$ cat config.mk
export PLATFORM = asap7
export DESIGN_NAME = timer_sequencer
export DESIGN_NICKNAME = d
export VERILOG_FILES = /design/src/rtl/timer_sequencer_pkg.sv /design/src/rtl/timer_sequencer_stage_counter.sv /design/src/rtl/timer_sequencer.sv
export SDC_FILE = /design/constraint.sdc
export NUM_CORES = 1
export LEC_CHECK = 0
export BUFFER_PORTS_ARGS = -buffer_cell BUFx2_ASAP7_75t_R
export CAP_MARGIN = 15
export CORE_MARGIN = 1
export CORE_UTILIZATION = 30
export CORNER = TC
export DETAILED_ROUTE_END_ITERATION = 8
export GPL_TIMING_DRIVEN = 1
export HOLD_SLACK_MARGIN = 6.0
export SLEW_MARGIN = 20
export SYNTH_ARGS = -nofsm -noshare
export SYNTH_HDL_FRONTEND = slang
export SYNTH_SLANG_ARGS = --single-unit
$ cat constraint.sdc
# times in ps, capacitances in fF
create_clock -name clk -period 480 [get_ports clk]
set_clock_uncertainty 20 [all_clocks]
set_input_delay 96 -clock clk [delete_from_list [all_inputs] [get_ports clk]]
set_output_delay 96 -clock clk [all_outputs]
set_load 5 [all_outputs]
$ cat src/rtl/timer_sequencer_pkg.sv
// Shared definitions for the timer sequencer: controller state encoding.
package timer_sequencer_pkg;

  localparam logic [0:0] ST_IDLE = 1'b0;
  localparam logic [0:0] ST_RUN  = 1'b1;

endpackage

$ cat src/rtl/timer_sequencer_stage_counter.sv
// Up-counter stage that wraps to zero when it reaches its programmed top.
// The wrap flag is combinational and only asserted on an enabled count,
// so it can directly enable the next stage in the chain.
module timer_stage_counter #(
  parameter int W = 8
) (
  input  logic         clk,
  input  logic         rst,
  input  logic [W-1:0] top,
  input  logic         en,
  input  logic         clr,
  output logic [W-1:0] cnt,
  output logic         wrap
);

  logic [W-1:0] r_cnt;

  assign wrap = en && (r_cnt == top);
  assign cnt  = r_cnt;

  // Count on enable, wrap at top; clear has priority over counting.
  always_ff @(posedge clk or posedge rst) begin
    if (rst) begin
      r_cnt <= '0;
    end else if (clr) begin
      r_cnt <= '0;
    end else if (en) begin
      r_cnt <= wrap ? '0 : r_cnt + W'(1);
    end
  end

endmodule

$ cat src/rtl/timer_sequencer.sv
// Two-stage timer controller: prescaler feeds a period counter; the top
// holds the IDLE/RUN FSM, the latched configuration, the repeat counter
// and the registered tick/done pulses.
module timer_sequencer
  import timer_sequencer_pkg::*;
#(
  parameter int BITS     = 16,
  parameter int PRE_BITS = 8,
  parameter int REP_BITS = 8
) (
  input  logic                clk,
  input  logic                rst,
  input  logic [BITS-1:0]     cfg_period,
  input  logic [PRE_BITS-1:0] cfg_prescale,
  input  logic [REP_BITS-1:0] cfg_repeat,
  input  logic                cfg_periodic,
  input  logic                start,
  input  logic                stop,
  input  logic                pause,
  output logic                busy,
  output logic                tick,
  output logic                done,
  output logic [BITS-1:0]     count_out,
  output logic [REP_BITS-1:0] rep_left
);

  logic [0:0]          r_state;
  logic [BITS-1:0]     r_period_top;
  logic [PRE_BITS-1:0] r_pre_top;
  logic                r_periodic;
  logic [REP_BITS-1:0] r_rep_left;
  logic                r_busy;
  logic                r_tick;
  logic                r_done;

  logic                w_run;
  logic                w_start_go;
  logic                w_count_en;
  logic                w_clr;
  logic                w_pre_wrap;
  logic                w_period_end;
  logic [BITS-1:0]     w_count;
  // The prescaler phase is internal and not exported.
  logic [PRE_BITS-1:0] w_pre_phase_unused;

  assign w_run      = (r_state == ST_RUN);
  // stop always wins over start, so a simultaneous request stays idle.
  assign w_start_go = !w_run && start && !stop;
  // Counting only advances in RUN when neither paused nor aborting.
  assign w_count_en = w_run && !stop && !pause;
  // Counters are held at zero while idle and cleared on abort, so a start
  // always begins from a clean prescaler phase and period count.
  assign w_clr      = !w_run || stop;

  timer_stage_counter #(.W(PRE_BITS)) u_prescaler (
    .clk  (clk),
    .rst  (rst),
    .top  (r_pre_top),
    .en   (w_count_en),
    .clr  (w_clr),
    .cnt  (w_pre_phase_unused),
    .wrap (w_pre_wrap)
  );

  timer_stage_counter #(.W(BITS)) u_period (
    .clk  (clk),
    .rst  (rst),
    .top  (r_period_top),
    .en   (w_pre_wrap),
    .clr  (w_clr),
    .cnt  (w_count),
    .wrap (w_period_end)
  );

  // FSM, configuration shadow, repeat counter and single-cycle pulses.
  always_ff @(posedge clk or posedge rst) begin
    if (rst) begin
      r_state      <= ST_IDLE;
      r_period_top <= '0;
      r_pre_top    <= '0;
      r_periodic   <= 1'b0;
      r_rep_left   <= '0;
      r_busy       <= 1'b0;
      r_tick       <= 1'b0;
      r_done       <= 1'b0;
    end else begin
      r_tick <= 1'b0;
      r_done <= 1'b0;
      if (r_state == ST_IDLE) begin
        if (w_start_go) begin
          r_state      <= ST_RUN;
          r_busy       <= 1'b1;
          r_period_top <= cfg_period;
          r_pre_top    <= cfg_prescale;
          r_periodic   <= cfg_periodic;
          // Periodic runs never consume repeats, so rep_left stays at zero.
          r_rep_left   <= cfg_periodic ? '0 : cfg_repeat;
        end
      end else begin
        if (stop) begin
          r_state    <= ST_IDLE;
          r_busy     <= 1'b0;
          r_rep_left <= '0;
        end else if (w_period_end) begin
          r_tick <= 1'b1;
          if (!r_periodic) begin
            if (r_rep_left == '0) begin
              r_done  <= 1'b1;
              r_busy  <= 1'b0;
              r_state <= ST_IDLE;
            end else begin
              r_rep_left <= r_rep_left - REP_BITS'(1);
            end
          end
        end
      end
    end
  end

  assign busy      = r_busy;
  assign tick      = r_tick;
  assign done      = r_done;
  assign count_out = w_count;
  assign rep_left  = r_rep_left;

endmodule

==> results of run 1 <==
-- critical path: cells and delay by family, from the launching register on --
| kind | cells | cell delay [ps] |
|---|---|---|
| AND/OR/NAND/NOR | 4 | 190 |
| flip-flops | 1 | 80 |
| AO/OA/AOI/OAI | 2 | 73 |
-- per-stage QoR --
step	instances	hold slack [ps]	setup WS, ps	cell area [um2]
2_1_floorplan	387	51.1	126	52.0
3_3_place_gp	536	54.2	89.5	58.8
3_5_place_dp	536	54.2	86.2	58.8
4_1_cts	552	32.5	94.4	60.7
5_1_grt	552	30.0	86.1	60.7
6_report	552	34.6	95.6	60.7
-- cell usage in the layout, fill, tap and decap left out, types with 9 or more instances in the layout --
master / Yosys / layout
AND3x1: 12 / 12
BUFx2: 10 / 65
OAI21x1: 12 / 12
OA211x2: 9 / 9
OA21x2: 28 / 28
BUFx4: 0 / 9
OR3x1: 12 / 12
XOR2x2: 20 / 20
AND2x2: 11 / 11
XNOR2x2: 12 / 12
INVx1: 40 / 39
TIEHIx1: 1 / 61
NAND2x1: 41 / 41
DFFASRHQNx1: 61 / 61
-- final cells by class --
type	instances	area [um2]
Tap cell	94	2.74
Multi-Input combinational cell	213	23.6
Inverter	40	1.76
Clock buffer	14	1.75
Tie cell	61	2.67
Clock inverter	2	0.146
Fill cell	826	102
Sequential cell	61	23.1
Timing Repair Buffer	67	4.93
-- worst min-delay path by stage --
| stage | start | to | slack, ps | cells after the start |
|---|---|---|---|---|
| 3_5_place_dp | r_period_top[15]$_DFFE_PP0P_ | r_period_top[15]$_DFFE_PP0P_ | 54 | 2 |
| 2_1_floorplan | r_pre_top[7]$_DFFE_PP0P_ | r_pre_top[7]$_DFFE_PP0P_ | 51 | 2 |
| 4_1_cts | cfg_prescale[3] | r_pre_top[3]$_DFFE_PP0P_ | 32 | 2 |
| 6_report | cfg_prescale[3] | r_pre_top[3]$_DFFE_PP0P_ | 35 | 2 |
| 3_3_place_gp | r_pre_top[7]$_DFFE_PP0P_ | r_pre_top[7]$_DFFE_PP0P_ | 54 | 2 |
| 5_1_grt | cfg_prescale[7] | r_pre_top[7]$_DFFE_PP0P_ | 30 | 2 |
-- cell families after synthesis --
logic type / Yosys count / synth area share [%]
AOI/OAI and AO/OA: 74 / 17.1
and+or+nand+nor: 106 / 19.8
xor gates and xnor gates: 33 / 10.7
DFF: 61 / 46.8
other: 1 / 0.0885
buffers and inverters: 52 / 5.43
-- state kept, by name, indices dropped and copies added (netlist names) --
signal / flops
r_state: 1
done: 1
r_pre_top: 8
r_periodic: 1
u_period.cnt: 16
tick: 1
rep_left: 8
busy: 1
u_prescaler.cnt: 8
r_period_top: 16
-- power by group through the flow --
stage	Sequential, mW	Combinational (mW)	Clock, mW
3_3_place_gp	0.162	0.109	0
2_1_floorplan	0.157	0.0933	0
4_1_cts	0.158	0.110	0.125
6_report	0.158	0.110	0.123
3_5_place_dp	0.161	0.110	0
5_1_grt	0.160	0.115	0.130
-- layer usage --
layer	routed length [um]	part of all wire [%]
M7	0	0
M5	40	4.0
M3	425	43
M6	0	0
M2	454	46
M4	66	6.7
==> reports/qor.txt, run 1 <==
top cell type's share of synthesized area = 46.8%
crit path capture = rep_left[1]$_DFFE_PP0P_
nature of the critical path startpoint = flip-flop
diode count = 0
Post-DRT Antenna Nets = 0
warnings from Yosys = 1
die span in y = 14.8 um
sw frac = 32.2%
clock sink count = 61
maximum clock rate = 2600 MHz
CTS tree = done
Comb pwr share = 28.1%
Ports = 65
Synth async-reset ratio = 100%
Root Driver = BUFx4
Clk network pwr share = 31.5%
FF-to-FF End = rep_left[1]$_DFFE_PP0P_
worst skew pair latency = 62 ps
initial core utilization = 30.4%
synthesis-to-layout area growth = 22.8%
fraction of layout cells with a size suffix above 1 = 40.4%
FP Rows = 47
cell with the most instances after synthesis = DFFASRHQNx1
overall die width = 14.8 um
worst hold path type = input pin to flip-flop
Max FO, Critical Path = 14
Reg2Reg Launch Point = u_prescaler.cnt[4]$_DFFE_PP0P_
number of global-route vias before repair = 3069
global-route wire length before repair = 1580 um
WS Path Type = flip-flop to flip-flop
PostCTS Resize Cnt = 0
drt initial violations = 136
Pint = 265 uW
r2r worst-path depth = 6
final core occ = 37.4%
R2R setup slack = 96 ps
Psw = 126 uW
post-synthesis instance total = 327
fin crit share = 80.1%
M3 Use GR = 9.18%
CP required = 504 ps
Num CTS Buffers = 9
Sequential Power Share = 40.5%
Die ar. = 220 um2
Cell Pwr Density = 6440 nW/um2
Post-CTS Setup Inserts = 0
M4 usage = 1.83%
DR pass1 iterations = 4
register area share after synthesis = 46.8%
final wirelength = 988 um
dominant cell type by area after synthesis = DFFASRHQNx1
routability cong. = 0.542
IO buf count = 64
Setup crit end kind = flip-flop
Post-synth top cells = 61 x DFFASRHQNx1, 41 x NAND2x1, 40 x INVx1
hpwl dp = 740 um
Synth Flop Type = DFFASRHQNx1
critical path cell sequence = OR2x2, AO221x1, OR4x2, OR3x2, NOR3x1, OA222x2
M2 Use GR = 14.1%
hold_buf cts = 0
H-tree lvl count = 3
syn_area_per_cell = 0.151 um2
Tot GR Track Use = 5.57%
DR vias = 3363
Avg WL per Cell = 1.79 um
P_leak = 41.5 nW
Setup Viol. Count Final = 0
largest net degree at the start of global routing = 62
run status = complete, no violations
DRC errors left = 0
final hold vios = 0
Critical Path Slowest Stage Cell = DFFASRHQNx1
core footprint = 162 um2
Nets = 491
ranking of synthesized cells by area = DFFASRHQNx1 47%, NAND2x1 7.3%, XOR2x2 6.5%, OA21x2 5.8%, XNOR2x2 3.9%
GR Overflow Total = 0
cell area after synthesis = 49.4 um2
slowest stage delay, CP = 80 ps
worst-margin pin slew = 199 ps
Slew Viols, Final = 0
CTS Buffer Depth = 2
vias per inst = 6.09
FF+latch count, synth = 61
final total power = 391 uW
max_cap viols = 0
Max-slew headroom = 37.9%
CP Data Arrival Time = 409 ps
peak supply drop = 1470 uV
synth unique cells = 33
clock slew at reported path FFs = 21 ps
Setup crit start = u_prescaler.cnt[4]$_DFFE_PP0P_
GRT Max-Usage Layer = M2
RSZ-0062 raised after global routing = no
post-layout min period = 384 ps
setup TNS = 0 ps
Note: power is estimated with default switching activity, not from simulation.
==> run 2, diff against run 1 <==
==> constraint.sdc (replaced) <==
# times in ps, capacitances in fF
create_clock -name clk -period 340 [get_ports clk]
set_clock_uncertainty 20 [all_clocks]
set_input_delay 68 -clock clk [delete_from_list [all_inputs] [get_ports clk]]
set_output_delay 68 -clock clk [all_outputs]
set_load 5 [all_outputs]
==> reports/qor.txt, run 2 (synthesis results as in run 1) <==
run status = finished with violations
failing checks = setup timing
H-tree lvl count = 3 (unchanged)
CP Data Arrival Time = 385 ps (-24 ps)
Slew Viols, Final = 0 (unchanged)
routability cong. = 0.520 (-4.0%)
WS Path Type = flip-flop to flip-flop
worst hold path depth = 2 (unchanged)
setup TNS = -10.3 ps (-10.3 ps)
final core occ = 41.7% (+4.4 points)
R2R setup slack = -9 ps (-105 ps)
vias per inst = 5.90 (-3.1%)
Max FO, Critical Path = 5 (-9)
worst skew pair latency = 61 ps (about the same)
kind of cell adding the most delay to the critical path = simple AND/OR/NAND/NOR gates
Num CTS Buffers = 9 (unchanged)
CP required = 376 ps (-128 ps)
RSZ-0062 raised after global routing = yes
clock slew at reported path FFs = 21 ps (about the same)
core footprint = 162 um2 (unchanged)
critical path cell sequence = XOR2x2, OR4x1, OR5x1, OR3x2, OR5x1, OA211x2
Post-DRT Antenna Nets = 0 (unchanged)
P_leak = 54.0 nW (+30%)
fin crit share = 103% (+23 points)
drt initial violations = 108 (-21%)
Setup crit end kind = flip-flop
CP Depth = 6 (unchanged)
final wirelength = 1090 um (+9.8%)
maximum clock rate = 2870 MHz (+10%)
synthesis-to-layout area growth = 37.2%
fraction of layout cells with a size suffix above 1 = 49.5% (+9.1 points)
hpwl dp = 816 um (+10%)
final worst slack = -8.91 ps (-105 ps)
post-layout min period = 349 ps (-35.5 ps)
Setup Viol. Count Final = 5 (+5)
CTS tree = done
worst hold path type = input pin to flip-flop
number of global-route vias before repair = 3457 (+13%)
final total power = 563 uW (+44%)
clock sink count = 61 (unchanged)
FP Rows = 47 (unchanged)
diode count = 0 (unchanged)
largest net degree at the start of global routing = 50 (-19%)
DR pass1 iterations = 4 (unchanged)
DR vias = 3737 (+11%)
most frequent cells in the layout = 88 x BUFx2, 61 x DFFASRHQNx1, 61 x TIEHIx1
WP buf/inv = 0 (unchanged)
Cell Area, Placed = 63.5 um2 (+7.9%)
peak supply drop = 2060 uV (+40%)
Tot GR Track Use = 6.14% (+0.58 points)
Ports = 65 (unchanged)
CTS Buffer Depth = 2 (unchanged)
initial core utilization = 30.4% (unchanged)
final hold vios = 0 (unchanged)
commonest non-fill, non-tap cell in the layout = BUFx2
GR Overflow Total = 0 (unchanged)
final instance area = 67.8 um2 (+12%)
max_cap viols = 0 (unchanged)
r2r worst-path depth = 6 (unchanged)
Cell Pwr Density = 8310 nW/um2 (+29%)
Avg WL per Cell = 1.71 um (-4.2%)
Root Driver = BUFx4
Placement Setup Slack = -14.2 ps (-100 ps)
Critical Path Slowest Stage Cell = DFFASRHQNx1
crit-path most repeated cell = OR5x1
Nets = 572 (+16%)
nature of the critical path startpoint = flip-flop
overall die width = 14.8 um (unchanged)
Die ar. = 220 um2 (unchanged)
slowest stage delay, CP = 68 ps (-12 ps)
IO buf count = 64 (unchanged)
DRC errors left = 0 (unchanged)
worst-margin pin slew = 102 ps (-96.5 ps)
global-route wire length before repair = 1740 um (+10%)
die span in y = 14.8 um (unchanged)
Max-slew headroom = 68.1% (+30 points)
-- run 2: repair_timing --
action	4_1_cts	5_1_grt
setup buffers	7	2
pin swaps	13	8
endpoints found under the setup margin	13	24
resized for setup	1	2
endpoints found under the hold margin	19	14
hold buffers	8	14
-- run 2: area by class of cell --
| class | instances | area (um2) |
|---|---|---|
| fill | 837 | 94.6 |
| tie | 61 | 2.67 |
| clock buffer | 13 | 1.44 |
| timing repair buffer | 148 | 12.1 |
| clock inverter | 3 | 0.219 |
| inverter | 40 | 1.76 |
| multi-input combinational | 213 | 23.8 |
| sequential | 61 | 23.1 |
| tap | 94 | 2.74 |
-- run 2: power breakdown --
group | switching (mW) | internal (mW) | total (mW)
registers | 0.0209 | 0.194 | 0.214
clock network | 0.0771 | 0.0786 | 0.156
logic | 0.0868 | 0.106 | 0.193
-- run 2: layer usage --
layer	GRT usage [%]	vias to the layer above	wire [um]	part of all wire (%)
M6	0	0	0	0
M5	2.51	0	41	3.8
M4	1.60	36	86	7.9
M7	0	-	0	0
M1	-	1450	-	-
M3	11.2	200	504	46
M2	15.0	2051	452	42
-- run 2: final timing paths --
path                                                    from                           end
worst max-delay path            u_period.cnt[11]$_DFFE_PP0P_              busy$_DFFE_PP0P_
worst min-delay path                          cfg_period[11]  r_period_top[11]$_DFFE_PP0P_
worst max register to register  u_period.cnt[11]$_DFFE_PP0P_              busy$_DFFE_PP0P_
worst min register to register   r_period_top[1]$_DFFE_PP0P_   r_period_top[1]$_DFFE_PP0P_
max in group asynchronous                                rst   u_period.cnt[4]$_DFFE_PP0P_
min in group asynchronous                                rst       rep_left[6]$_DFFE_PP0P_
-- run 2: per-stage QoR --
stage | hold slack (ps) | instances
after floorplan | 51.1 | 387
after global placement | 53.6 | 586
after detailed placement | 54.1 | 586
after CTS | 6.53 | 617
after global routing | 6.06 | 633
final | 10.2 | 633
==> run 3, diff against run 2 <==
--- a/config.mk
+++ b/config.mk
@@ -5,6 +5,7 @@
 export SDC_FILE = /design/constraint.sdc
 export NUM_CORES = 1
 export LEC_CHECK = 0
+export ABC_AREA = 1
 export BUFFER_PORTS_ARGS = -buffer_cell BUFx2_ASAP7_75t_R
 export CAP_MARGIN = 15
 export CORE_MARGIN = 1
==> reports/qor.txt, run 3 <==
largest net degree at the start of global routing = 39 (-22%)
post-synthesis instance total = 390 (+19%)
Setup Viol. Count Final = 0 (-5)
overall die width = 15.6 um (+5.4%)
Setup crit end kind = flip-flop
DR vias = 3848 (+3.0%)
CTS tree = done
WS Path Type = flip-flop to flip-flop
Pint = 386 uW (+2.0%)
Ports = 65 (unchanged)
RSZ-0062 raised after global routing = no
maximum clock rate = 3060 MHz (+6.7%)
worst skew pair latency = 62 ps (about the same)
diode count = 0 (unchanged)
FP Rows = 50 (+6.4%)
fin crit share = 96.2% (-6.4 points)
synthesis-to-layout area growth = 27.2%
final wirelength = 1070 um (-1.0%)
Synth async-reset ratio = 100% (unchanged)
register area = 23.1 um2 (unchanged)
final hold vios = 0 (unchanged)
warnings from Yosys = 1 (unchanged)
Placement Setup Slack = -0.755 ps (+13.4 ps)
Num CTS Buffers = 9 (unchanged)
Psw = 232 uW (+26%)
register area share after synthesis = 41.5% (-5.3 points)
M2 WL = 437 um (-3.3%)
global-route wire length before repair = 1750 um (+0.34%)
syn_area_per_cell = 0.143 um2 (-5.4%)
Sequential Power Share = 34.7% (-3.4 points)
cell area after synthesis = 55.8 um2 (+13%)
worst-margin pin slew = 106 ps (+3.90 ps)
Slew Viols, Final = 0 (unchanged)
Synth Flop Type = DFFASRHQNx1
final instance area = 70.9 um2 (+4.7%)
die span in y = 15.6 um (+5.4%)
Avg WL per Cell = 1.61 um (-5.9%)
most frequent cells in the layout = 91 x BUFx2, 61 x DFFASRHQNx1, 61 x TIEHIx1
P_leak = 48.9 nW (-9.5%)
hpwl dp = 845 um (+3.6%)
dominant cell type by area after synthesis = DFFASRHQNx1
clock sink count = 61 (unchanged)
CP Data Arrival Time = 352 ps (-33 ps)
Clk network pwr share = 27.1% (-0.6 points)
max_cap viols = 0 (unchanged)
routability cong. = 0.526 (+1.1%)
multi-input logic area = 29.8 um2 (+25%)
vias per inst = 5.78 (-2.1%)
worst hold path type = input pin to flip-flop
CP required = 365 ps (-11 ps)
Max-slew headroom = 66.9% (-1.2 points)
Comb pwr share = 38.2% (+4.0 points)
core footprint = 184 um2 (+13%)
initial core utilization = 30.4% (-0.067 points)
DR pass1 iterations = 3 (-1)
FF+latch count, synth = 61 (unchanged)
top cell type's share of synthesized area = 41.5% (-5.3 points)
Tot GR Track Use = 5.62% (-0.52 points)
H-tree lvl count = 3 (unchanged)
Fill cells = 933 (+11%)
Die ar. = 244 um2 (+11%)
Nets = 599 (+4.7%)
nature of the critical path startpoint = flip-flop
final worst slack = 12.9 ps (+21.9 ps)
Post-DRT Antenna Nets = 0 (unchanged)
ranking of synthesized cells by area = DFFASRHQNx1 41%, NOR2x1 9.6%, NAND2x1 6.7%, AO21x1 6.0%, XOR2x2 5.2%
run status = complete, no violations
IO buf count = 64 (unchanged)
post-layout min period = 327 ps (-21.9 ps)
Root Driver = BUFx4
clock slew at reported path FFs = 21 ps (about the same)
Cell Area, Placed = 66.7 um2 (+5.1%)
commonest non-fill, non-tap cell in the layout = BUFx2
M4 routed WL = 68 um (-21%)
M3 WL = 522 um (+3.6%)
DRC errors left = 0 (unchanged)
CTS Buffer Depth = 2 (unchanged)
synth unique cells = 33 (unchanged)
peak supply drop = 2180 uV (+5.8%)
fraction of layout cells with a size suffix above 1 = 35.7% (-14 points)
number of global-route vias before repair = 3754 (+8.6%)
GR Overflow Total = 0 (unchanged)
Cell Pwr Density = 8710 nW/um2 (+4.8%)
sw frac = 37.6% (+4.7 points)
drt initial violations = 29 (-73%)
Post-synth top cells = 61 x DFFASRHQNx1, 61 x NOR2x1, 43 x NAND2x1
Max FO, Critical Path = 10 (+5)
run 3: cell types whose count changed after synthesis, moves of 6 or more:
cell,previous run,this run
NOR2x2,0,11
OA22x2,6,0
OAI21x1,12,23
NOR2x1,4,61
AO21x1,8,38
OR2x2,8,0
OA21x2,28,3
AOI21x1,0,11
OA211x2,9,1
OR3x1,12,4
run 3: area by class of cell:
| class | count | share of cell area, % |
|---|---|---|
| Clock buffer | 14 | 2.32 |
| Timing Repair Buffer | 112 | 12.4 |
| Tap cell | 100 | 4.11 |
| Inverter | 41 | 2.65 |
| Sequential cell | 61 | 32.6 |
| Tie cell | 61 | 3.76 |
| Clock inverter | 2 | 0.226 |
| Multi-Input combinational cell | 275 | 41.9 |
run 3: path summary, 6_finish.rpt:
path | end | from | cells after the start | slack (ps)
worst min register to register | busy$_DFFE_PP0P_ | busy$_DFFE_PP0P_ | 3 | 46
worst max register to register | u_period.cnt[8]$_DFFE_PP0P_ | u_prescaler.cnt[6]$_DFFE_PP0P_ | 8 | 13
worst max-delay path | u_period.cnt[8]$_DFFE_PP0P_ | u_prescaler.cnt[6]$_DFFE_PP0P_ | 8 | 13
max in group asynchronous | r_period_top[12]$_DFFE_PP0P_ | rst | 4 | 186
worst min-delay path | r_periodic$_DFFE_PP0P_ | cfg_periodic | 2 | 10
min in group asynchronous | r_pre_top[2]$_DFFE_PP0P_ | rst | 3 | 24
run 3: kinds of logic (layout without fill, tap and decap cells):
group	count (synthesis)	count (layout)	synth area share (%)
xor gates and xnor gates	37	37	10.7
AOI/OAI and AO/OA	83	83	15.3
other	1	61	0.0784
DFF	61	61	41.5
and+or+nand+nor	155	155	27.2
buffers and inverters	53	169	5.23
run 3: timing repair:
action                     in CTS  in global routing
hold endpoints to repair       23                 10
setup endpoints to repair       5                 13
hold buffers                   23                  2
setup buffers                   0                  5
resized for setup               1                  1
run 3: critical path, stage by stage (launching register included):
cell and delay (ps):
DFFASRHQNx1 74, XOR2x2 43, NOR2x1 15, NAND2x2 22
NOR3x2 19, BUFx3 26, AO21x2 43, AO21x1 32
NOR2x1 12
run 3: metrics by stage:
stage | utilization (%) | TNS [ps] | std cells | hold WS (ps) | total power, mW
6_report | 38.6 | 0 | 666 | 10.0 | 0.618
5_1_grt | 38.6 | 0 | 666 | 6.50 | 0.641
4_1_cts | 38.2 | 0 | 659 | 6.00 | 0.619
3_5_place_dp | 36.3 | -0.898 | 620 | 46.7 | 0.447
3_3_place_gp | 36.3 | 0 | 620 | 47.5 | 0.444
2_1_floorplan | - | 0 | 450 | 44.6 | 0.411
run 3: power by group through the flow:
stage	clock, mW	combinational, mW	sequential (mW)
after floorplan	0	0.196	0.215
after global placement	0	0.226	0.218
after detailed placement	0	0.228	0.219
after CTS	0.171	0.233	0.215
after global routing	0.177	0.248	0.216
final	0.168	0.236	0.214
run 3: metal layers:
metal	part of all wire, %	GRT usage (%)	vias to the layer above
M7	0	0	-
M6	0	0	0
M5	4.2	2.33	0
M4	6.3	1.59	47
M3	49	10.8	160
M2	41	12.9	2121
M1	-	-	1520
